<file path="config.mk">
export PLATFORM = asap7
export DESIGN_NAME = bpf_update_queue
export DESIGN_NICKNAME = d
export VERILOG_FILES = /design/src/rtl/bpf_update_queue.sv
export SDC_FILE = /design/constraint.sdc
export NUM_CORES = 1
export LEC_CHECK = 0
export ABC_CLOCK_PERIOD_IN_PS = 1085
export BUFFER_PORTS_ARGS = -buffer_cell BUFx4_ASAP7_75t_R
export CAP_MARGIN = 20
export CORE_MARGIN = 1.2
export CORE_UTILIZATION = 34
export CORNER = TC
export DETAILED_ROUTE_END_ITERATION = 7
export PLACE_DENSITY = 0.54
export RECOVER_POWER = 50
export SLEW_MARGIN = 30
export SYNTH_ARGS = -nofsm -noshare
export SYNTH_HDL_FRONTEND = slang
export SYNTH_SLANG_ARGS = --single-unit
</file>
<file path="constraint.sdc">
# times in ps, capacitances in fF
create_clock -name clk -period 1085 [get_ports clk]
set_clock_uncertainty 15 [all_clocks]
set_input_delay 54.25 -clock clk [delete_from_list [all_inputs] [get_ports clk]]
set_output_delay 54.25 -clock clk [all_outputs]
set_load 0.5 [all_outputs]
</file>
<file path="src/rtl/bpf_update_queue.sv">
// Branch-resolve update queue.
// Picks the live resolve lanes, raises a registered frontend redirect on a
// CSR request or on the oldest live mispredict, and buffers the predictor
// training updates in a small first-word-fall-through FIFO that accepts up
// to LANES writes per cycle and drains one entry per accepted handshake.
module bpf_update_queue #(
    parameter int LANES = 2,
    parameter int DEPTH = 4,
    parameter int PCW   = 30
) (
    input  logic                      clk,
    input  logic                      rst_n,
    input  logic                      csr_flush_i,
    input  logic [PCW-1:0]            csr_target_i,
    input  logic                      stall_i,
    input  logic [LANES-1:0]          lane_valid_i,
    input  logic [LANES-1:0][PCW-1:0] lane_pc_i,
    input  logic [LANES-1:0]          lane_taken_i,
    input  logic [LANES-1:0][PCW-1:0] lane_target_i,
    input  logic [LANES-1:0]          lane_pred_taken_i,
    input  logic [LANES-1:0][PCW-1:0] lane_pred_npc_i,
    input  logic [LANES-1:0][1:0]     lane_br_type_i,
    output logic                      ready_o,
    output logic                      flush_o,
    output logic [PCW-1:0]            flush_target_o,
    output logic                      upd_valid_o,
    input  logic                      upd_ready_i,
    output logic [PCW-1:0]            upd_pc_o,
    output logic                      upd_taken_o,
    output logic [PCW-1:0]            upd_target_o,
    output logic [1:0]                upd_br_type_o,
    output logic                      upd_miss_o,
    output logic [31:0]               miss_cnt_o
);

    // A one-entry FIFO still needs a one-bit pointer; masking by DEPTH-1
    // keeps the wrap correct for every power-of-two depth.
    localparam int AW = (DEPTH > 1) ? $clog2(DEPTH) : 1;
    localparam int CW = AW + 1;

    typedef struct packed {
        logic [PCW-1:0] pc;
        logic           taken;
        logic [PCW-1:0] target;
        logic [1:0]     br_type;
        logic           miss;
    } entry_t;

    entry_t          mem_q [DEPTH];
    logic [AW-1:0]   wr_ptr_q, wr_ptr_d;
    logic [AW-1:0]   rd_ptr_q, rd_ptr_d;
    logic [CW-1:0]   count_q, count_d;
    logic            flush_q, flush_d;
    logic [PCW-1:0]  flush_target_q, flush_target_d;
    logic [31:0]     miss_cnt_q, miss_cnt_d;

    logic [LANES-1:0] lane_miss;
    logic [LANES-1:0] live;
    logic [AW-1:0]    wr_idx [LANES];
    logic [CW-1:0]    push_cnt;
    logic             any_miss;
    logic [PCW-1:0]   miss_npc;
    logic             blocked;
    logic             pop;

    // Ready depends only on the registered occupancy so the BPU handshake
    // never reaches back into the resolve stage combinationally.
    assign ready_o = (CW'(DEPTH) - count_q) >= CW'(LANES);
    assign pop     = (count_q != '0) && upd_ready_i;

    // Lane qualification in age order: the first live mispredict blocks all
    // younger lanes, and each live lane gets the next free FIFO slot.
    always_comb begin
        int off;
        off      = 0;
        blocked  = 1'b0;
        live     = '0;
        lane_miss = '0;
        any_miss = 1'b0;
        miss_npc = '0;
        push_cnt = '0;
        for (int k = 0; k < LANES; k++) begin
            wr_idx[k] = '0;
        end
        for (int k = 0; k < LANES; k++) begin
            lane_miss[k] = (lane_pred_taken_i[k] != lane_taken_i[k]) ||
                           (lane_taken_i[k] && (lane_pred_npc_i[k] != lane_target_i[k]));
            if (lane_valid_i[k] && !stall_i && !csr_flush_i && ready_o && !blocked) begin
                live[k]   = 1'b1;
                wr_idx[k] = AW'((int'(wr_ptr_q) + off) & (DEPTH - 1));
                off       = off + 1;
                push_cnt  = push_cnt + CW'(1);
                if (lane_miss[k]) begin
                    blocked  = 1'b1;
                    any_miss = 1'b1;
                    miss_npc = lane_taken_i[k] ? lane_target_i[k] : lane_pc_i[k] + PCW'(1);
                end
            end
        end
    end

    // Next-state for pointers, occupancy, redirect and the mispredict counter.
    always_comb begin
        wr_ptr_d       = AW'((int'(wr_ptr_q) + int'(push_cnt)) & (DEPTH - 1));
        rd_ptr_d       = pop ? AW'((int'(rd_ptr_q) + 1) & (DEPTH - 1)) : rd_ptr_q;
        count_d        = count_q + push_cnt - CW'(pop);
        flush_d        = csr_flush_i || any_miss;
        flush_target_d = flush_target_q;
        if (csr_flush_i) begin
            flush_target_d = csr_target_i;
        end else if (any_miss) begin
            flush_target_d = miss_npc;
        end
        miss_cnt_d = miss_cnt_q;
        if (any_miss && (miss_cnt_q != 32'hFFFF_FFFF)) begin
            miss_cnt_d = miss_cnt_q + 32'd1;
        end
    end

    // Control state register with asynchronous reset.
    always_ff @(posedge clk or negedge rst_n) begin
        if (!rst_n) begin
            wr_ptr_q       <= '0;
            rd_ptr_q       <= '0;
            count_q        <= '0;
            flush_q        <= 1'b0;
            flush_target_q <= '0;
            miss_cnt_q     <= '0;
        end else begin
            wr_ptr_q       <= wr_ptr_d;
            rd_ptr_q       <= rd_ptr_d;
            count_q        <= count_d;
            flush_q        <= flush_d;
            flush_target_q <= flush_target_d;
            miss_cnt_q     <= miss_cnt_d;
        end
    end

    // FIFO storage; contents need no reset because occupancy gates validity.
    always_ff @(posedge clk) begin
        for (int k = 0; k < LANES; k++) begin
            if (live[k]) begin
                mem_q[wr_idx[k]] <= '{pc:      lane_pc_i[k],
                                      taken:   lane_taken_i[k],
                                      target:  lane_target_i[k],
                                      br_type: lane_br_type_i[k],
                                      miss:    lane_miss[k]};
            end
        end
    end

    assign flush_o        = flush_q;
    assign flush_target_o = flush_target_q;
    assign miss_cnt_o     = miss_cnt_q;
    assign upd_valid_o    = (count_q != '0);
    assign upd_pc_o       = mem_q[rd_ptr_q].pc;
    assign upd_taken_o    = mem_q[rd_ptr_q].taken;
    assign upd_target_o   = mem_q[rd_ptr_q].target;
    assign upd_br_type_o  = mem_q[rd_ptr_q].br_type;
    assign upd_miss_o     = mem_q[rd_ptr_q].miss;

endmodule
</file>
==> flow_summary_export.csv, run 1 <==
group,metric,value,unit
status,outcome,"finished, violations left",
status,violations,"max-capacitance violations, max-slew violations",
route,via_per_inst,8.33,
setup_path,critical_path.slowest_cell,"NAND3x1",
cts,postCtsSetupRepairBufs,0,
synthesis,ys_seq_area_share,34.5,%
synthesis,synth_area_leaders,"DFFHQNx1, AO21x1, DFFASRHQNx1",
power,seqPwrFrac,36.2,%
timing,slew_viol_final,107,
power,powerDensity,5630,nW/um^2
cts,clk_path_buf_depth,3,
floorplan,die_w,31.8,um
floorplan,core,855,um^2
floorplan,rows,108,
setup_path,worstPathCellList,"INVx1, OR3x1, AND4x1, NAND3x1, BUFx2, OA211x2, BUFx3, AO22x1, BUFx2, AO21x1",
power,power.internal,1.31,mW
timing,hold_viol_final,0,
cts,root_buffer,"BUFx8",
route,drc_errors,0,
route,final_antenna_net_count,0,
route,dr.first_iter.drc_count,573,
route,dr.pass1.iters,5,
timing,timing.final.crit_share,75.8,%
power,finalPower,1.96,mW
power,clockPowerShare,14.7,%
timing,setup_violations,0,
route,wl_per_cell,3.40,um
placed_design,port_buffers,353,
timing,grt_setup_unrepaired,"no",
power,p_leak,297,nW
cts,path_clk_slew,17,ps
synthesis,synth_warnings,1,
cts,insertion_delay,93,ps
cells_and_area,final.fill_count,4356,
setup_path,critical_path_class,"register to register",
setup_path,endpoint_kind,"register",
cells_and_area,layout-drive-gt1-share,37.4,%
timing,setup_ws,262,ps
cts,numCtsBuffers,20,
setup_path,critical-path-top-delay-family,"simple AND/OR/NAND/NOR gates",
floorplan,die_h,31.8,um
global_routing,grt_start_max_net_pins,97,
cts,h-tree-depth,1,
global_routing,grt_use_total,12.0,%
setup_path,crit_top_cell,"BUFx2",
cells_and_area,most-common-layout-cells,"AO21x1, BUFx4, INVx1",
synthesis,yosysTopAreaCellShare,25.4,%
global_routing,first_global_vias,22500,
floorplan,die_area,1010,um^2
global_routing,grt_pass1_wl,14700,um
route,wirelength,10600,um
route,vias,25800,
power,pwr-share-comb,49.1,%
cts,cts_tree,"built",
setup_path,crit_required,1147,ps
synthesis,ys_async_sr_fraction,21.5,%
cells_and_area,nNetsFinal,3041,
synthesis,syn_avg_cell_area,0.124,um^2
timing,worstMarginPinSlew,474,ps
cells_and_area,antennaDiodeCount,0,
worst_hold_path,min_path_type,"input port to register",
cells_and_area,multiInputGateArea,162,um^2
synthesis,synth_area,293,um^2
job,maxCapViolCount,1,
cts,cts_sinks,326,
setup_path,cp.arrival,884,ps
synthesis,synthCells,2370,
floorplan,initial_utilization,34.3,%
timing,min_period,823,ps
synthesis,synth-seq-cells,326,
power,p_sw_share,33.4,%
placed_design,place_ws,381,ps
setup_path,max_stage_delay,186,ps
synthesis,ys.flop_type,"DFFHQNx1",
global_routing,grt_overflow_total,0,
timing,fmax,1220,MHz
setup_path,cp-start-kind,"register",
cells_and_area,layout_commonest_cell,"AO21x1",
timing,max_slew_margin,-48.2,%
placed_design,dp_hpwl,7420,um
floorplan,ios,354,
setup_path,crit_fanout,64,
setup_path,crit_buf_inv,4,
power,p_switching,656,uW
cells_and_area,area_delta_synth_final,18.9,%
power,irDropWorstVdd,0.00190,V
timing,whs,4.31,ps
cells_and_area,regArea,101,um^2
timing,setup_tns,0,ps
placed_design,gp_congestion,0.605,
synthesis,yosys.area.top_type,"DFFHQNx1",
synthesis,synth_cell_types,47,
[worst register-to-register path, stage by stage, from the launching register on]
cell	delay, ps
DFFASRHQNx1	68
INVx1	22
OR3x1	40
AND4x1	65
NAND3x1	190
BUFx2	117
OA211x2	106
BUFx3	69
AO22x1	82
BUFx2	19
AO21x1	14
[layout make-up]
cell class / count / area share, %
clock inverters: 5 / 0.105
tie cells: 70 / 0.878
inverters: 301 / 3.78
well taps: 271 / 2.27
repair buffers: 561 / 15.3
clock buffers: 31 / 2.27
flip-flops and latches: 326 / 29.0
multi-input cells: 1535 / 46.4
[stage by stage]
stage / cell area (um^2) / cells / util, %
final: 349 / 3100 / 40.8
after global routing: 349 / 3100 / 40.8
after CTS: 348 / 3094 / 40.7
after detailed placement: 327 / 2883 / 38.2
after global placement: 325 / 2878 / 38.1
after floorplan: 296 / 2439 / -
[cell usage after synthesis (all sizes together), types with 68 or more instances]
library cell	instances
BUF	207
AO21	448
DFFASRHQN	70
OA211	85
OA21	84
AND3	98
DFFHQN	256
NOR2	81
XNOR2	68
NAND2	183
AO32	138
AO22	72
INV	301
[power groups by stage]
| stage | Combinational [mW] | Sequential, mW | Clock (mW) |
|---|---|---|---|
| 2_1_floorplan | 0.685 | 0.705 | 0 |
| 3_3_place_gp | 0.927 | 0.722 | 0 |
| 3_5_place_dp | 0.933 | 0.724 | 0 |
| 4_1_cts | 0.950 | 0.712 | 0.289 |
| 5_1_grt | 1.01 | 0.719 | 0.300 |
| 6_report | 0.964 | 0.711 | 0.288 |
[cell families after synthesis]
family          share of synthesized area, %
other cells                           0.0149
flops                                   34.5
fa+ha+maj                             0.0696
xor+xnor                                7.38
buf+inv                                 10.2
compound gates                          31.9
simple gates                            15.9
[metal layers]
metal | track usage [%] | wire length (um) | vias up
M4 | 4.04 | 1290 | 336
M5 | 3.36 | 537 | 4
M7 | 0 | 0 | -
M1 | - | - | 9096
M2 | 27.9 | 3920 | 14400
M3 | 23.4 | 4810 | 2022
M6 | 0 | 2 | 0
[sequential cells by signal, indices dropped and copies added (netlist names)]
name	cells
mem_q	256
miss_cnt_o	32
flush_target_o	30
count_q	3
rd_ptr_q	2
wr_ptr_q	2
flush_o	1
[timing repair]
item	in CTS	in global routing
hold endpoints to repair	281	4
resized for setup	0	0
hold buffers	175	2
endpoints found under the setup margin	0	0
[path summary, 6_finish.rpt]
path,start,depth (start not counted),to,slack [ps]
max in group asynchronous,rst_n,5,miss_cnt_o[0],888
min reg2reg,mem_q[1][2],1,mem_q[1][2],39
min in group asynchronous,rst_n,4,miss_cnt_o[21],27
max,count_q[0],10,mem_q[0][35],262
min,lane_target_i[47],3,mem_q[3][20],4
max reg2reg,count_q[0],10,mem_q[0][35],262
No activity file was read; power rests on OpenSTA's default activity.
==> inputs of run 2 (changes only) <==
- ABC_AREA: unset -> 1
- ABC_CLOCK_PERIOD_IN_PS: 1085 -> 815
- PLACE_DENSITY: 0.54 -> 0.53
- clock period: 1085 -> 815 ps (I/O delays scaled with it)
==> run 2 against run 1 <==
Synthesized area grew 24%. Clock power up 38%. Register-to-register slack worse by 130 ps. Via count up 17%. Non-clock buffer count rose by 334. The run now ends clean. Largest power group unchanged. Cell count up 33%. Die area is 22% higher.
==> flow_summary_export.csv, run 2 <==
group,metric,value,unit
global_routing,grt_use_total,12.0,%
floorplan,ios,354,
power,irDropWorstVdd,0.00298,V
worst_hold_path,min_path_type,"input port to register",
cts,clk_path_buf_depth,3,
floorplan,rows,120,
synthesis,yosys-top-cells-count,"NAND2x1, INVx1, AO21x1",
job,maxCapViolCount,0,
placed_design,gp_congestion,0.597,
route,dr.first_iter.drc_count,357,
global_routing,first_global_vias,26500,
cts,h-tree-depth,1,
cells_and_area,antennaDiodeCount,0,
route,drc_errors,0,
route,final_antenna_net_count,0,
route,dr.pass1.iters,4,
synthesis,synth_cell_types,43,
cts,path_clk_slew,19,ps
floorplan,die_h,35.1,um
synthesis,ys_seq_area_share,27.9,%
cts,insertion_delay,96,ps
placed_design,dp_hpwl,8600,um
synthesis,ys.flop_type,"DFFHQNx1",
timing,setup_violations,0,
timing,worstMarginPinSlew,278,ps
setup_path,crit_top_cell,"BUFx2",
power,p_leak,378,nW
route,wirelength,12700,um
synthesis,syn_avg_cell_area,0.117,um^2
synthesis,yosysTopAreaCellShare,20.6,%
setup_path,critical_path_class,"register to register",
setup_path,critical_path.slowest_cell,"DFFASRHQNx1",
cts,cts_sinks,326,
synthesis,synth-seq-cells,326,
timing,setup_tns,0,ps
route,via_per_inst,7.33,
synthesis,synthCells,3108,
setup_path,max_stage_delay,76,ps
route,wl_per_cell,3.07,um
floorplan,die_area,1230,um^2
setup_path,cp-start-kind,"register",
cells_and_area,area_delta_synth_final,20.7,%
cells_and_area,most-common-layout-cells,"NAND2x1, BUFx2, INVx1",
synthesis,synth_area_leaders,"DFFHQNx1, NAND2x1, DFFASRHQNx1",
setup_path,critical-path-top-delay-family,"simple AND/OR/NAND/NOR gates",
cells_and_area,nNetsFinal,4035,
cells_and_area,layout_commonest_cell,"NAND2x1",
timing,max_slew_margin,13.2,%
status,outcome,"completed",
global_routing,grt_pass1_wl,17700,um
synthesis,synth_area,363,um^2
cells_and_area,layout-drive-gt1-share,33.5,%
setup_path,cp.arrival,748,ps
cts,cts_tree,"built",
floorplan,core,1060,um^2
cts,numCtsBuffers,22,
timing,hold_viol_final,0,
cells_and_area,largest_register_ffs,256,
power,powerDensity,6580,nW/um^2
cts,postCtsResizedCells,0,
route,vias,30200,
synthesis,yosys.area.top_type,"DFFHQNx1",
global_routing,grt_start_max_net_pins,130,
floorplan,die_w,35.1,um
setup_path,crit_buf_inv,5,
timing,fmax,1460,MHz
timing,slew_viol_final,0,
synthesis,synthMostInstantiatedCell,"NAND2x1",
timing,timing.final.crit_share,83.9,%
timing,min_period,684,ps
floorplan,initial_utilization,34.4,%
setup_path,rrSetupSlack,131,ps
synthesis,ys_async_sr_fraction,21.5,%
setup_path,crit_fanout,42,
synthesis,synth_warnings,1,
cts,root_buffer,"BUFx8",
setup_path,endpoint_kind,"register",
cells_and_area,utilization,41.5,%
setup_path,crit_required,880,ps
timing,grt_setup_unrepaired,"no",
setup_path,worstPathCellList,"OA21x2, AO21x1, NAND3x1, INVx1, NAND2x1, NAND2x2, OR2x2, NOR2x1, BUFx2, BUFx24, AOI22x1, BUFx2, NAND2x1, BUFx2",
global_routing,grt_overflow_total,0,
placed_design,port_buffers,353,
## run 2: cell count changes in the layout (fill, tap and decap cells not counted), moves of 111 or more
cell | before | now
BUFx2 | 185 | 515
AOI22x1 | 1 | 146
INVx1 | 300 | 411
AO32x1 | 138 | 1
OAI21x1 | 1 | 123
AOI21x1 | 13 | 184
NAND2x1 | 183 | 559
## run 2: layer usage
metal | part of all wire (%) | GRT usage [%] | wire [um]
M3 | 46 | 23.4 | 5850
M5 | 4.1 | 3.04 | 522
M6 | 0 | 0 | 0
M7 | 0 | 0 | 0
M2 | 39 | 28.3 | 4900
M4 | 11 | 3.90 | 1400
## run 2: repair_timing
| item | CTS | global route |
|---|---|---|
| setup buffers | 0 | 0 |
| hold buffers | 498 | 1 |
| endpoints found under the hold margin | 304 | 1 |
## run 2: worst min-delay path, delay by kind of cell
family                 cells  cell delay, ps
buffers and inverters      2              42
and+or+nand+nor            2              27
AOI/OAI and AO/OA          2              19
## run 2: cells by family after synthesis
family	Yosys count	share of synthesized area, %
and+or+nand+nor	1198	32.3
AOI/OAI and AO/OA	804	24.9
DFF	326	27.9
buffers and inverters	704	11.5
adders and majority gates	1	0.0563
other	1	0.0121
xor gates and xnor gates	74	3.28
## run 2: path summary, 6_finish.rpt
kind	startpoint	endpoint	depth (start not counted)
worst max-delay path	count_q[1]	mem_q[3][31]	14
worst min-delay path	lane_pc_i[29]	flush_target_o[29]	6
worst max register to register	count_q[1]	mem_q[3][31]	14
worst min register to register	flush_target_o[11]	flush_target_o[11]	1
max in group asynchronous	rst_n	flush_target_o[7]	5
min in group asynchronous	rst_n	miss_cnt_o[29]	5
## run 2: power by group
group / switching (mW) / internal, mW / total [mW]
sequential: 0.111 / 0.829 / 0.941
combinational: 0.769 / 0.769 / 1.54
clock: 0.191 / 0.206 / 0.397
total: 1.07 / 1.81 / 2.88
## run 2: cell type report
class / instances / area, um^2
multi-input combinational: 2077 / 218
sequential: 326 / 101
clock buffer: 32 / 7.99
clock inverter: 7 / 0.729
timing repair buffer: 895 / 79.3
inverter: 417 / 18.4
tap: 301 / 8.78
tie: 70 / 3.06
fill: 5757 / 618
## run 2: stage by stage
| stage | hold slack (ps) | area [um^2] | cells | power, mW | setup WS [ps] |
|---|---|---|---|---|---|
| after floorplan | 4.59 | 366 | 3177 | 2.05 | 392 |
| after global placement | 40.2 | 390 | 3575 | 2.39 | 219 |
| after detailed placement | 39.9 | 391 | 3579 | 2.40 | 219 |
| after CTS | 0.0265 | 436 | 4116 | 2.88 | 209 |
| after global routing | 1.31 | 437 | 4125 | 2.98 | 117 |
| final | 5.74 | 437 | 4125 | 2.88 | 131 |
==> inputs of run 3 (changes only) <==
- ABC_AREA: 1 -> 0
- ABC_CLOCK_PERIOD_IN_PS: 815 -> 700
- PLACE_DENSITY: 0.53 -> 0.54
- clock period: 815 -> 700 ps (I/O delays scaled with it)
==> run 3 against run 2 <==
Largest power group unchanged. Sequential cell count did not move. Sequential power rose by 17%. Via count is 9.9% lower. Worst hold slack lost 3.6 ps. Critical path type unchanged. Count of clock-buffer cells in the layout down 1. Routed wire length decreased by 10%. Non-clock buffer count is 72 lower. The run now ends with max-slew violations unresolved.
==> flow_summary_export.csv, run 3 (same netlist as run 1, synthesis figures left out) <==
group,metric,value,unit
route,via_per_inst,8.11,
floorplan,initial_utilization,34.3,%
setup_path,critical_path_class,"register to register",
cts,cts_sinks,326,
global_routing,grt_pass1_wl,15700,um
cells_and_area,nNetsFinal,3304,
placed_design,dp_hpwl,7560,um
cts,postCtsSetupRepairBufs,0,
route,wirelength,11400,um
status,violations,"max-slew violations",
route,final_antenna_net_count,0,
cts,h-tree-depth,1,
timing,grt_setup_unrepaired,"no",
floorplan,die_h,31.8,um
cells_and_area,final_design_area_no_fill,366,um^2
floorplan,die_w,31.8,um
timing,fmax,1620,MHz
timing,slew_viol_final,71,
timing,max_slew_margin,-6.42,%
power,p_leak,313,nW
timing,worstMarginPinSlew,341,ps
timing,hold_viol_final,0,
timing,setup_tns,0,ps
cts,path_clk_slew,22,ps
global_routing,grt_overflow_total,0,
setup_path,cp-start-kind,"register",
worst_hold_path,min_path_type,"input port to register",
cts,root_buffer,"BUFx8",
floorplan,core,855,um^2
timing,timing.final.crit_share,87.9,%
placed_design,placedInstanceArea,327,um^2
cells_and_area,area_delta_synth_final,24.7,%
setup_path,max_stage_delay,124,ps
placed_design,gp_congestion,0.614,
setup_path,crit_fanout,65,
power,power.internal,2.04,mW
power,irDropWorstVdd,0.00355,V
cts,clk_path_buf_depth,3,
cts,ctsHoldBuffers,435,
power,clockPowerShare,13.6,%
timing,setup_violations,0,
cells_and_area,layout_commonest_cell,"BUFx2",
power,finalPower,3.09,mW
setup_path,critical_path.slowest_cell,"BUFx2",
floorplan,die_area,1010,um^2
cts,insertion_delay,94,ps
setup_path,crit_top_cell,"BUFx2",
setup_path,worstPathCellList,"INVx1, OR3x1, AND4x1, OR2x2, AND5x1, BUFx2, AO32x1, BUFx2, AO21x2, BUFx2",
cts,cts_tree,"built",
power,pwr-share-comb,50.8,%
cells_and_area,most-common-layout-cells,"BUFx2, AO21x1, BUFx4",
cells_and_area,antennaDiodeCount,0,
global_routing,grt_start_max_net_pins,81,
cells_and_area,largest_register_ffs,256,
route,dr.first_iter.drc_count,707,
power,seqPwrFrac,35.6,%
cells_and_area,final.fill_count,4537,
cells_and_area,layout-drive-gt1-share,42.6,%
route,wl_per_cell,3.38,um
power,powerDensity,8450,nW/um^2
placed_design,port_buffers,353,
global_routing,grt_use_total,12.9,%
setup_path,endpoint_kind,"register",
timing,min_period,615,ps
global_routing,first_global_vias,24200,
route,drc_errors,0,
setup_path,cp.arrival,676,ps
placed_design,place_ws,106,ps
status,outcome,"finished, violations left",
route,vias,27300,
floorplan,rows,108,
power,p_sw_share,33.9,%
job,maxCapViolCount,0,
route,dr.pass1.iters,4,
setup_path,crit_required,760,ps
power,p_switching,1.05,mW
floorplan,ios,354,
timing,setup_ws,84.5,ps
cts,numCtsBuffers,21,
## run 3: power groups by stage
stage / Clock [mW] / Sequential [mW] / Combinational, mW
floorplan: 0 / 1.09 / 1.06
global placement: 0 / 1.11 / 1.45
detailed placement: 0 / 1.12 / 1.46
CTS: 0.423 / 1.10 / 1.56
global route: 0.440 / 1.11 / 1.63
finish: 0.421 / 1.10 / 1.57
## run 3: cell type report
| cell class | instances | area (um^2) | share of cell area, % |
|---|---|---|---|
| tie | 70 | 3.06 | 0.837 |
| tap | 271 | 7.90 | 2.16 |
| clock inverter | 2 | 0.0875 | 0.0239 |
| timing repair buffer | 823 | 71.2 | 19.5 |
| multi-input combinational | 1535 | 162 | 44.2 |
| clock buffer | 31 | 7.41 | 2.03 |
| sequential | 326 | 101 | 27.7 |
| inverter | 301 | 13.2 | 3.61 |
## run 3: per-layer routing
layer  GRT usage, %  up-vias  wire, um
M7                0        -         0
M6                0        0         0
M5             3.92        0       626
M4             4.34      370      1440
M3             25.5     2300      5180
M2             29.2    15000      4110
M1                -     9618         -
## run 3: worst paths after layout
path / startpoint / end / slack, ps / cells after the start
setup / recovery: count_q[0] / mem_q[3][26] / 85 / 10
setup reg to reg: count_q[0] / mem_q[3][26] / 85 / 10
min in group asynchronous: rst_n / miss_cnt_o[17] / 62 / 5
max in group asynchronous: rst_n / flush_target_o[2] / 526 / 5
hold reg to reg: mem_q[0][2] / mem_q[0][2] / 50 / 2
hold / removal: lane_target_i[33] / mem_q[0][6] / 2 / 4
## run 3: worst max-delay path: cells and delay by family (launching register included)
kind                   cells  cell delay, ps
AOI/OAI and AO/OA          2              75
buffers and inverters      4             186
DFF                        1              69
and+or+nand+nor            4             229
## run 3: stage by stage
step	util (%)	instances	hold slack, ps
after floorplan	-	2439	-1.16
after global placement	38.2	2888	38.9
after detailed placement	38.2	2890	39.2
after CTS	42.8	3358	0.0389
after global routing	42.8	3359	0.176
final	42.8	3359	2.18
